**src/rtl/demux_14_deser.sv**
```systemverilog
// Registered 1-to-NB_LANES deserializer: packs a qualified serial bit stream into
// words and presents them on a valid/ready output with overrun detection.
module demux_14_deser #(
  parameter int NB_LANES  = 4,
  parameter bit LSB_FIRST = 1'b1,
  localparam int IW = $clog2(NB_LANES)
) (
  input  logic                inClock,
  input  logic                inReset,
  input  logic                inData,
  input  logic                inValid,
  input  logic                inSync,
  input  logic                inReady,
  output logic [NB_LANES-1:0] outData,
  output logic                outValid,
  output logic                outOverrun,
  output logic [IW-1:0]       outIdx
);

  logic [NB_LANES-1:0] asm_q;
  logic [NB_LANES-1:0] asm_next;
  logic [IW-1:0]       bit_idx;
  logic [IW-1:0]       lane;
  logic                complete;
  logic                transfer;
  logic                accept;

  // Handshake: a word moves downstream on every edge where outValid and inReady
  // are both high; outValid stays high and outData stable until that happens.
  always_comb begin
    bit_idx  = inSync ? '0 : outIdx;
    lane     = LSB_FIRST ? bit_idx : (IW'(NB_LANES - 1) - bit_idx);
    asm_next = inSync ? '0 : asm_q;
    asm_next[lane] = inData;
    complete = inValid && !inSync && (outIdx == IW'(NB_LANES - 1));
    transfer = outValid && inReady;
    accept   = complete && (!outValid || inReady);
  end

  always_ff @(posedge inClock) begin
    if (inReset) begin
      asm_q      <= '0;
      outIdx     <= '0;
      outData    <= '0;
      outValid   <= 1'b0;
      outOverrun <= 1'b0;
    end else begin
      if (inValid) begin
        asm_q  <= asm_next;
        // Power-of-two width makes the increment wrap to lane 0 on completion.
        outIdx <= inSync ? IW'(1) : outIdx + IW'(1);
      end
      outOverrun <= complete && !accept;
      if (accept) begin
        outData  <= asm_next;
        outValid <= 1'b1;
      end else if (transfer) begin
        outValid <= 1'b0;
      end
    end
  end

endmodule

```
**config.mk**
```make
export PLATFORM = asap7
export DESIGN_NAME = demux_14_deser
export DESIGN_NICKNAME = d
export VERILOG_FILES = /design/src/rtl/demux_14_deser.sv
export SDC_FILE = /design/constraint.sdc
export NUM_CORES = 1
export LEC_CHECK = 0
export ABC_AREA = 1
export ABC_CLOCK_PERIOD_IN_PS = 710
export BUFFER_PORTS_ARGS = -buffer_cell BUFx2_ASAP7_75t_R
export CAP_MARGIN = 20
export CORE_UTILIZATION = 48
export CORNER = WC
export CTS_CLUSTER_SIZE = 28
export DETAILED_ROUTE_END_ITERATION = 7
export GPL_ROUTABILITY_DRIVEN = 0
export GPL_TIMING_DRIVEN = 0
export HOLD_SLACK_MARGIN = 6.0
export PLACE_DENSITY = 0.8
export RECOVER_POWER = 100
export SLEW_MARGIN = 40
export SYNTH_ARGS = -nofsm -noshare
export SYNTH_HDL_FRONTEND = slang
export SYNTH_SLANG_ARGS = --single-unit
```
**constraint.sdc**
```tcl
# times in ps, capacitances in fF
create_clock -name inClock -period 710 [get_ports inClock]
set_input_delay 0 -clock inClock [delete_from_list [all_inputs] [get_ports inClock]]
set_output_delay 0 -clock inClock [all_outputs]
set_load 2 [all_outputs]
```
**Word level (Yosys, flattened, before mapping)**

Index checks and enable logic that the tools add are counted.

- Add/sub/neg operators: 1
- $mul: 0
- Divide/modulo/power cells: 0
- Magnitude comparators: 2
- Eq/ne operators: 1
- Shift operators: 0
- Multiplexer cells: 8
- Bitwise operators: 0
- Reductions and logical operators: 11

Operator list:

| operator | number |
|---|---|
| $logic_and 1x1->1 | 6 |
| $bwmux 4 | 1 |
| $mux 2 | 2 |
| $mux 4 | 1 |
| $logic_not 1->1 | 3 |
| $lt 2x3->1 const B | 1 |
| $mux 1 | 3 |
| $add 2x1->2 const B | 1 |
| $demux 1 s2 | 1 |
| $eq 2x2->1 const B | 1 |
| $ge 2x1->1 const B | 1 |
| $reduce_bool 2->1 | 1 |
| $logic_or 1x1->1 | 1 |

- Register bits: 12
- Bits in latches: 0
- Bits in writable memories: 0
- ROM bits: 0
- Output and inout bits: 8
- Memories: 0

**Logic depth before layout (Yosys ltp)**

Gate-level depths: netlist of the first run.

- Depth after elaboration: 6
- Mapped depth: 6
- Depth with buffers taken out: 5

**Worst setup path before layout of the first run**

No wires, ideal clock.

- Path type: register to register
- Start point: reg outIdx[0]
- End point: reg outData[3]
- Arrival: 231.4 ps
- Setup slack: 448.7 ps
- Cell stages (with the launch flop): 7
- Buffers on the path: 1
- Period minus slack after synthesis: 261.3 ps
- Cell sequence: DFFHQNx1 -> BUFx12f -> NOR2x2 -> NAND2x1 -> AOI21x1 -> NOR2x1 -> NOR2x2

- Cells in the longest elaborated chain, start to end: 6

RTL lines:

| what | line | RTL |
|---|---|---|
| start, declared | 17 | `output logic [IW-1:0] outIdx` |
| start signal, assigned | 51 | `outIdx <= inSync ? IW'(1) : outIdx + IW'(1);` |
| $mux 2 | 31 | `bit_idx = inSync ? '0 : outIdx;` |
| $lt 2x3->1 (not written as such) or $ge 2x1->1 (tied branches) | 34 | `asm_next[lane] = inData;` |
| $logic_and 1x1->1 (not written as such) | 34 |  |
| $mux 1 (not written as such) | 34 |  |
| $demux 1 s2 | 34 |  |
| $bwmux 4 | 34 |  |
| end signal, assigned | 55 | `outData <= asm_next;` |
| end, declared | 14 | `output logic [NB_LANES-1:0] outData,` |

Several ways; a longest one is shown, not always the timed one.
A chain may end at the register's enable or synchronous reset.

**Final worst setup path of the first run**

- Start point: reg outIdx[0]
- End point: reg outData[1]

Same word-level chain as after synthesis.

==> flow_metrics.tcl, run 1 <==
set metrics [dict create \
    outcome "finished clean" \
    crit_type "flip-flop to flip-flop" \
    ys_warn_count 1 \
    fin_skew_ps 4.20 \
    rr_startpoint "outIdx[0]$_SDFFE_PP0P_" \
    critPathBufInv 2 \
    finalSetupViolations 0 \
    detail-route-antenna-nets 0 \
    crit_cells 6 \
    final_cell_count_no_fill 138 \
    die-area_um2 46.7 \
    wl_um 156 \
    syn_nets 86 \
    drt-initial-drc-count 3 \
    placed_cell_area_um2 13.1 \
    grt_pass1_wl_um 286 \
    fillerInstances 110 \
    utilization 0.607 \
    num_vias 704 \
    power_density_mw_per_mm2 2350 \
    drv_slew 0 \
    dieHeight_um 6.84 \
    cts_sinks 12 \
    fp.dieW_um 6.84 \
    syn_area_per_cell_um2 0.140 \
    drc 0 \
    fin_setup_tns_ps 0 \
    hold_viol_final 0 \
    r2r_end "outData[1]$_SDFFE_PP0P_" \
    cp-end-kind "flip-flop" \
    h-tree-depth 1 \
    fmax_mhz 2870 \
    final_nets 112 \
    yosys_register_bits 12 \
    ctsLongestPathBuffers 2 \
    cts_buffers 3 \
    fin_crit_sh 0.490 \
    netlist_top_cells_area "DFFHQNx1 31%, AOI21x1 8.3%, NOR2x2 7.8%, OA21x2 7.3%, OAI21x1 6.2%" \
    fin_area_um2 13.4 \
    worst_pin_slew_ps 94.3 \
    place_inst 126 \
    ios 14 \
    cp_slowest_cell "DFFHQNx1" \
    hold_ws_ps 7.22 \
    routedWlPerCell_um 1.13 \
    cts_tree "built" \
    maxCapViolCount 0 \
    cts_root_buffer "BUFx2" \
    overflow 0 \
    rows 17 \
    synthCells 80 \
    power_mw 0.0315 \
    vdd_ir_drop_max_mv 0.962 \
    layout_commonest_cell "BUFx2" \
    post-place-ws_ps 437 \
    dp_hpwl_um 128 \
    grt_max_degree 10 \
    core-area_um2 22.1 \
    p_leak_nw 170 \
    areaGrowthSynthToFinish_pct 19.2 \
    dr.pass1.iters 2 \
    crit_arrival_ps 403 \
    ys_types 22 \
    r2r_slack_ps 362 \
    cts_setup_buffers 0 \
    crit_start "outIdx[0]$_SDFFE_PP0P_" \
    antennaDiodeCount 0 \
    max_slew_margin 0.705 \
    layout_common_cells "26 x BUFx2, 12 x DFFHQNx1, 8 x OA21x2, 8 x AOI21x1, 7 x NAND2x1" \
    fin_crit_ps 348 \
    fin_ws_ps 362 \
    rsz0062_at_grt "no" \
    reg2reg_depth 6 \
    portBuffers 12 \
    startpoint_type "flip-flop" \
    path_clk_slew_ps 34 \
    syn_area_um2 11.2 \
    endpoint "outData[1]$_SDFFE_PP0P_" \
    crit_chain "BUFx2 > INVx1 > NAND2x1 > NOR3x2 > OAI21x1 > NOR2x2" \
    synth_top_cell_by_area "DFFHQNx1" \
    synth_top_cell_area_share 0.312 \
    slowest_delay_ps 78 \
    crit_fanout 8 \
    cp_top_family "simple AND/OR/NAND/NOR gates" \
    via_per_inst 5.10 \
    start_util 0.509 \
    clk_latency_ps 59 \
    layout-drive-gt1-share 0.519 \
    ys_seq_area_frac 0.312 \
    cp.required_ps 765 \
    gr-usage-all-layers 0.0498 \
    worstHoldPathType "input pin to flip-flop" \
    grt_pass1_vias 725 \
]
[cell usage after synthesis, drive strengths merged]
| cell | instances |
|---|---|
| DFFHQN | 12 |
| AOI21 | 8 |
| OA21 | 8 |
| OAI21 | 6 |
| NOR2 | 11 |
| NAND3 | 3 |
| INV | 14 |
| AND3 | 1 |
| BUF | 3 |
| OR2 | 2 |
| NAND2 | 8 |
| AO21 | 2 |
| NOR3 | 2 |
[cells by family (layout without fill, tap and decap cells)]
group                  after synthesis  in the layout  share of synthesized area
buffers and inverters               17             41                      0.147
flip-flops                          12             12                      0.312
AO/OA/AOI/OAI                       24             24                      0.234
AND/OR/NAND/NOR                     27             27                      0.308
[how the worst min path moves through the flow]
stage	from	to	slack, ps	cells past startpoint
floorplan	inReset	outIdx[1]$_SDFFE_PP0P_	-9	1
global placement	inReset	outIdx[1]$_SDFFE_PP0P_	29	2
detailed placement	inReset	outIdx[1]$_SDFFE_PP0P_	30	2
CTS	inReady	outOverrun$_SDFF_PP0_	8	4
global route	inReady	outOverrun$_SDFF_PP0_	7	4
finish	inReady	outOverrun$_SDFF_PP0_	7	4
[layer usage]
layer / up-vias / track usage / routed length (µm)
M6: 0 / 0 / 0
M7: - / 0 / 0
M5: 0 / 0.0205 / 7
M2: 367 / 0.102 / 55
M4: 13 / 0.0219 / 12
M1: 299 / - / -
M3: 25 / 0.0989 / 80
[sequential cells by signal, indices dropped and copies added, names as in the netlist]
name	count
outOverrun	1
asm_q	4
outIdx	2
outData	4
outValid	1
[what timing repair did]
item / in CTS / in global routing
endpoints found under the hold margin: 9 / 0
hold buffers: 9 / 0
gates resized for setup: 0 / 0
[layout make-up]
type / count / area, µm² / share of cell area
multi-input combinational: 51 / 6.02 / 0.450
sequential: 12 / 3.50 / 0.261
timing repair buffer: 21 / 1.53 / 0.114
tap: 34 / 0.991 / 0.0741
inverter: 14 / 0.831 / 0.0621
buffer: 3 / 0.292 / 0.0218
clock buffer: 3 / 0.219 / 0.0163
[where the power goes]
| part | internal [mW] | leakage (nW) | total [mW] | switching, mW |
|---|---|---|---|---|
| logic | 0.00270 | 135 | 0.00670 | 0.00387 |
| registers | 0.0163 | 31.7 | 0.0166 | 0.000224 |
| clock network | 0.00339 | 2.83 | 0.00826 | 0.00487 |
| total | 0.0224 | 170 | 0.0315 | 0.00896 |
[tightest hold or removal path, cell delays in order]
cell    delay, ps
BUFx2          19
BUFx2          25
NOR2x2         18
AND3x1         27
No activity file was read; power rests on OpenSTA's default activity.
==> run 2, diff against run 1 <==
--- a/config.mk
+++ b/config.mk
@@ -6,7 +6,7 @@
 export NUM_CORES = 1
 export LEC_CHECK = 0
 export ABC_AREA = 1
-export ABC_CLOCK_PERIOD_IN_PS = 710
+export ABC_CLOCK_PERIOD_IN_PS = 350
 export BUFFER_PORTS_ARGS = -buffer_cell BUFx2_ASAP7_75t_R
 export CAP_MARGIN = 20
 export CORE_UTILIZATION = 48
==> constraint.sdc (replaced) <==
# times in ps, capacitances in fF
create_clock -name inClock -period 350 [get_ports inClock]
set_input_delay 0 -clock inClock [delete_from_list [all_inputs] [get_ports inClock]]
set_output_delay 0 -clock inClock [all_outputs]
set_load 2 [all_outputs]
==> run 2 against run 1 <==
Compared with the run above:
- routed wire length decreased by 1.3%
- die area unchanged
- largest power group unchanged
- non-clock buffer count did not move
- maximum frequency rose by 15%
- cell count stayed put
- clock-buffer cell count did not move
- cell area rose by 2.5%
- first-iteration DRC count unchanged
- sequential share of layout area decreased by 0.64 points
- global-route usage unchanged
==> flow_metrics.tcl, run 2 (synthesis results as in run 1) <==
set metrics [dict create \
    slowest_delay_ps 78 \
    grt_pass1_vias 725 \
    core-area_um2 22.1 \
    multi_input_comb_area_um2 6.02 \
    cp_slowest_cell "DFFHQNx1" \
    rows 17 \
    start_util 0.509 \
    rsz0062_at_grt "no" \
    critPathBufInv 2 \
    die-area_um2 46.7 \
    ios 14 \
    endpoint "outData[1]$_SDFFE_PP0P_" \
    worstHoldPathType "input pin to flip-flop" \
    cp-end-kind "flip-flop" \
    wl_um 154 \
    seqPwrFrac 0.517 \
    path_clk_slew_ps 34 \
    areaGrowthSynthToFinish_pct 22.2 \
    via_per_inst 5.02 \
    cp_top_family "simple AND/OR/NAND/NOR gates" \
    layout_commonest_cell "BUFx2" \
    dr.pass1.iters 2 \
    cp.required_ps 405 \
    crit_cells 6 \
    ff_latch_area_um2 3.50 \
    hold_ws_ps 7.23 \
    dp_hpwl_um 128 \
    fin_skew_ps 4.29 \
    switchingPower_mw 0.0187 \
    drt-initial-drc-count 3 \
    dieHeight_um 6.84 \
    grt_max_degree 10 \
    crit_fanout 7 \
    portBuffers 12 \
    reg_top3 "asm_q (4), outData (4), outIdx (2)" \
    r2r_slack_ps 47 \
    p_leak_nw 180 \
    drc 0 \
    finalSetupViolations 0 \
    reg2reg_depth 6 \
    antennaDiodeCount 0 \
    layout-drive-gt1-share 0.529 \
    p_sw_frac 0.287 \
    ctsLongestPathBuffers 2 \
    cts_root_buffer "BUFx2" \
    fin_setup_tns_ps 0 \
    fmax_mhz 3300 \
    pwr-share-clk 0.257 \
    detail-route-antenna-nets 0 \
    grt_pass1_wl_um 286 \
    fin_crit_ps 303 \
    power_density_mw_per_mm2 4760 \
    cts_buffers 3 \
    cts_tree "built" \
    vdd_ir_drop_max_mv 1.95 \
    fillerInstances 107 \
    max_slew_margin 0.711 \
    overflow 0 \
    startpoint_type "flip-flop" \
    fp.dieW_um 6.84 \
    p_int_mw 0.0463 \
    worst_pin_slew_ps 92.5 \
    gr-usage-all-layers 0.0498 \
    outcome "finished clean" \
    r2r_end "outData[1]$_SDFFE_PP0P_" \
    crit_type "flip-flop to flip-flop" \
    num_vias 693 \
    p_comb_frac 0.226 \
    hold_viol_final 0 \
    routedWlPerCell_um 1.12 \
    drv_slew 0 \
    layout_common_cells "25 x BUFx2, 12 x DFFHQNx1, 8 x OA21x2, 8 x AOI21x1, 7 x NAND2x1" \
    crit_arrival_ps 359 \
    crit_chain "BUFx2 > INVx8 > NAND2x1 > NOR3x2 > OAI21x1 > NOR2x2" \
    cts_sinks 12 \
    rr_startpoint "outIdx[1]$_SDFFE_PP0P_" \
    h-tree-depth 1 \
    fin_crit_sh 0.867 \
    crit_start "outIdx[1]$_SDFFE_PP0P_" \
    maxCapViolCount 0 \
    final_nets 112 \
    cts_setup_buffers 0 \
    utilization 0.622 \
    clk_latency_ps 59 \
]
run 2: changes by cell type in the layout (fill, tap and decap cells not counted):
cell	delta
INVx11	+1
BUFx2	-1
BUFx12f	+1
INVx1	-1
run 2: worst min-delay path by stage:
stage	from	end	slack (ps)	cells after the start
after CTS	inReady	outOverrun$_SDFF_PP0_	8	4
after floorplan	inReset	outIdx[1]$_SDFFE_PP0P_	-9	1
after global routing	inReady	outOverrun$_SDFF_PP0_	7	4
final	inReady	outOverrun$_SDFF_PP0_	7	4
after global placement	inReset	outIdx[1]$_SDFFE_PP0P_	29	2
after detailed placement	inReset	outIdx[1]$_SDFFE_PP0P_	30	2
run 2: layer usage:
metal / GRT usage / vias up / routed length [µm]
M7: 0 / - / 0
M6: 0 / 0 / 0
M5: 0.0205 / 0 / 7
M4: 0.0219 / 13 / 11
M3: 0.0989 / 23 / 80
M2: 0.102 / 358 / 54
M1: - / 299 / -
run 2: stage by stage:
step	std cells	total power, mW	area (µm²)	setup slack (ps)
finish	138	0.0652	13.7	46.6
global route	138	0.0672	13.7	33.1
detailed placement	126	0.0489	13.1	76.9
floorplan	80	0.0462	11.2	88.7
CTS	138	0.0659	14.0	73.8
global placement	126	0.0487	13.1	78.0
run 2: tightest hold or removal path, delay by kind of cell:
family	cells	cell delay (ps)
buffers and inverters	2	44
and+or+nand+nor	2	45
run 2: repair_timing:
action                                 CTS  global route
resized for setup                        0             0
hold buffers                             9             0
endpoints found under the hold margin    9             0
run 2: power by group through the flow:
stage               clock network (mW)  registers (mW)  logic (mW)
global placement                     0          0.0349      0.0138
CTS                             0.0169          0.0338      0.0152
finish                          0.0168          0.0337      0.0148
detailed placement                   0          0.0350      0.0139
floorplan                            0          0.0349      0.0113
global route                    0.0180          0.0337      0.0155
run 2: layout make-up:
cell class | count | area share
inverter | 14 | 0.0712
clock buffer | 3 | 0.0159
buffer | 3 | 0.0351
tap | 34 | 0.0723
sequential | 12 | 0.255
timing repair buffer | 21 | 0.112
multi-input combinational | 51 | 0.439
==> run 3, diff against run 2 <==
--- a/config.mk
+++ b/config.mk
@@ -6,7 +6,7 @@
 export NUM_CORES = 1
 export LEC_CHECK = 0
 export ABC_AREA = 1
-export ABC_CLOCK_PERIOD_IN_PS = 350
+export ABC_CLOCK_PERIOD_IN_PS = 270
 export BUFFER_PORTS_ARGS = -buffer_cell BUFx2_ASAP7_75t_R
 export CAP_MARGIN = 20
 export CORE_UTILIZATION = 48
@@ -16,7 +16,7 @@
 export GPL_ROUTABILITY_DRIVEN = 0
 export GPL_TIMING_DRIVEN = 0
 export HOLD_SLACK_MARGIN = 6.0
-export PLACE_DENSITY = 0.8
+export PLACE_DENSITY = 0.82
 export RECOVER_POWER = 100
 export SLEW_MARGIN = 40
 export SYNTH_ARGS = -nofsm -noshare
==> constraint.sdc (replaced) <==
# times in ps, capacitances in fF
create_clock -name inClock -period 270 [get_ports inClock]
set_input_delay 0 -clock inClock [delete_from_list [all_inputs] [get_ports inClock]]
set_output_delay 0 -clock inClock [all_outputs]
set_load 2 [all_outputs]
==> run 3 against run 2 <==
Compared with the run above:
- the run now ends with negative setup slack unresolved
- cell area is 3.4% higher
- first-iteration DRC count down 33%
- register-to-register slack lost 50 ps
- sequential power increased by 29%
- via count increased by 2.5%
- total power grew 41%
- clock-buffer cell count up 1
- clock power up 71%
- global-route usage about the same
==> flow_metrics.tcl, run 3 (synthesis results as in run 1) <==
set metrics [dict create \
    start_util 0.509 \
    finalSetupViolations 2 \
    violations "negative setup slack" \
    startpoint_type "flip-flop" \
    placed_cell_area_um2 13.1 \
    fin_skew_ps 5.24 \
    max_slew_margin 0.788 \
    cp_slowest_cell "DFFHQNx1" \
    fin_crit_ps 274 \
    drt-initial-drc-count 2 \
    routedWlPerCell_um 1.16 \
    outcome "complete, but fails checks" \
    slowest_delay_ps 86 \
    rsz0062_at_grt "yes" \
    reg_top3 "asm_q (4), outData (4), outIdx (2)" \
    power_mw 0.0923 \
    vdd_ir_drop_max_mv 2.52 \
    layout-drive-gt1-share 0.551 \
    ff_latch_area_um2 3.50 \
    grt_pass1_wl_um 282 \
    fillerInstances 111 \
    die-area_um2 46.7 \
    gr-usage-all-layers 0.0502 \
    ios 14 \
    dieHeight_um 6.84 \
    p_leak_nw 189 \
    multi_input_comb_area_um2 6.08 \
    critPathBufInv 1 \
    core-area_um2 22.1 \
    cts_buffers 3 \
    fmax_mhz 3650 \
    path_clk_slew_ps 39 \
    fin_setup_tns_ps -5.76 \
    hold-path-endpoint "asm_q[2]$_SDFFE_PP0P_" \
    worstHoldPathType "input pin to flip-flop" \
    drv_slew 0 \
    antennaDiodeCount 0 \
    drc 0 \
    cp_top_family "simple AND/OR/NAND/NOR gates" \
    num_vias 710 \
    h-tree-depth 1 \
    worstHoldStart "inSync" \
    worst_pin_slew_ps 67.9 \
    rr_startpoint "outIdx[0]$_SDFFE_PP0P_" \
    fin_area_um2 14.2 \
    r2r_slack_ps -4 \
    crit_arrival_ps 316 \
    detail-route-antenna-nets 0 \
    dr.pass1.iters 2 \
    final_nets 114 \
    crit_type "flip-flop to flip-flop" \
    crit_fanout 7 \
    via_per_inst 5.04 \
    layout_commonest_cell "BUFx2" \
    crit_chain "BUFx12 > NOR2x2 > NAND2x1 > AOI21x1 > NOR2x1 > NOR2x2" \
    wl_um 164 \
    cts_root_buffer "BUFx2" \
    dp_hpwl_um 125 \
    layout_common_cells "25 x BUFx2, 12 x DFFHQNx1, 8 x OA21x2, 8 x AOI21x1" \
    final_cell_count_no_fill 141 \
    ctsLongestPathBuffers 2 \
    overflow 0 \
    rows 17 \
    cts_tree "built" \
    reg2reg_depth 6 \
    cp.required_ps 312 \
    fin_ws_ps -3.83 \
    cpMostUsedCell "NOR2x2" \
    portBuffers 12 \
    grt_max_degree 10 \
    maxCapViolCount 0 \
    whs_path_depth 4 \
    cp-end-kind "flip-flop" \
    fin_crit_sh 1.01 \
    post-place-ws_ps -1.04 \
    place_inst 126 \
    grt_pass1_vias 717 \
    cts_sinks 12 \
    power_density_mw_per_mm2 6500 \
    clk_latency_ps 62 \
    hold_viol_final 0 \
    r2r_end "outData[3]$_SDFFE_PP0P_" \
    fp.dieW_um 6.84 \
    areaGrowthSynthToFinish_pct 26.4 \
]
[run 3: changes by cell type in the layout (fill, tap and decap cells not counted)]
cell / delta
BUFx12f: -1
BUFx3: +1
NAND2x1: -1
NAND2x2: +1
BUFx4f: +1
BUFx12: +2
[run 3: repair_timing]
action | CTS | global route
endpoints found under the setup margin | 1 | 4
setup buffers | 0 | 3
hold buffers | 8 | 0
gates resized for setup | 1 | 3
pin swaps | 4 | 5
endpoints found under the hold margin | 11 | 0
[run 3: tightest hold or removal path, cell delays in order]
cell and delay, ps:
BUFx2 20, BUFx6f 26, AOI21x1 15, OA21x2 35
[run 3: final cells by class]
cell class	instances	area share
clock buffer	4	0.0236
inverter	14	0.0689
timing repair buffer	23	0.119
multi-input combinational	51	0.429
sequential	12	0.247
tap	34	0.0699
buffer	3	0.0432
[run 3: metrics by stage]
stage                      util  hold WS (ps)
after floorplan               -         -8.68
after global placement    0.594          28.9
after detailed placement  0.594          30.1
after CTS                 0.634          11.1
after global routing      0.643          10.3
final                     0.643          9.12
[run 3: how the worst max path moves through the flow]
stage,from,end,slack [ps],depth (start not counted)
6_report,outIdx[0]$_SDFFE_PP0P_,outData[3]$_SDFFE_PP0P_,-4,6
5_1_grt,outIdx[0]$_SDFFE_PP0P_,outData[3]$_SDFFE_PP0P_,-10,6
4_1_cts,outIdx[0]$_SDFFE_PP0P_,outData[3]$_SDFFE_PP0P_,-3,6
3_5_place_dp,outIdx[0]$_SDFFE_PP0P_,outData[3]$_SDFFE_PP0P_,-1,6
3_3_place_gp,outIdx[0]$_SDFFE_PP0P_,outData[3]$_SDFFE_PP0P_,-2,6
2_1_floorplan,outIdx[0]$_SDFFE_PP0P_,outData[3]$_SDFFE_PP0P_,9,6
[run 3: report_power, final]
part | leakage, nW | switching, mW | total [mW] | internal [mW]
Clock | 4.71 | 0.0147 | 0.0288 | 0.0141
Combinational | 153 | 0.0110 | 0.0200 | 0.00889
Sequential | 31.7 | 0.000650 | 0.0435 | 0.0428
[run 3: routing by layer]
metal	vias up	global-route usage	routed length, µm
M2	372	0.0931	57
M5	0	0.0254	8
M6	0	0	0
M3	21	0.103	87
M4	13	0.0238	11
M1	304	-	-
M7	-	0	0
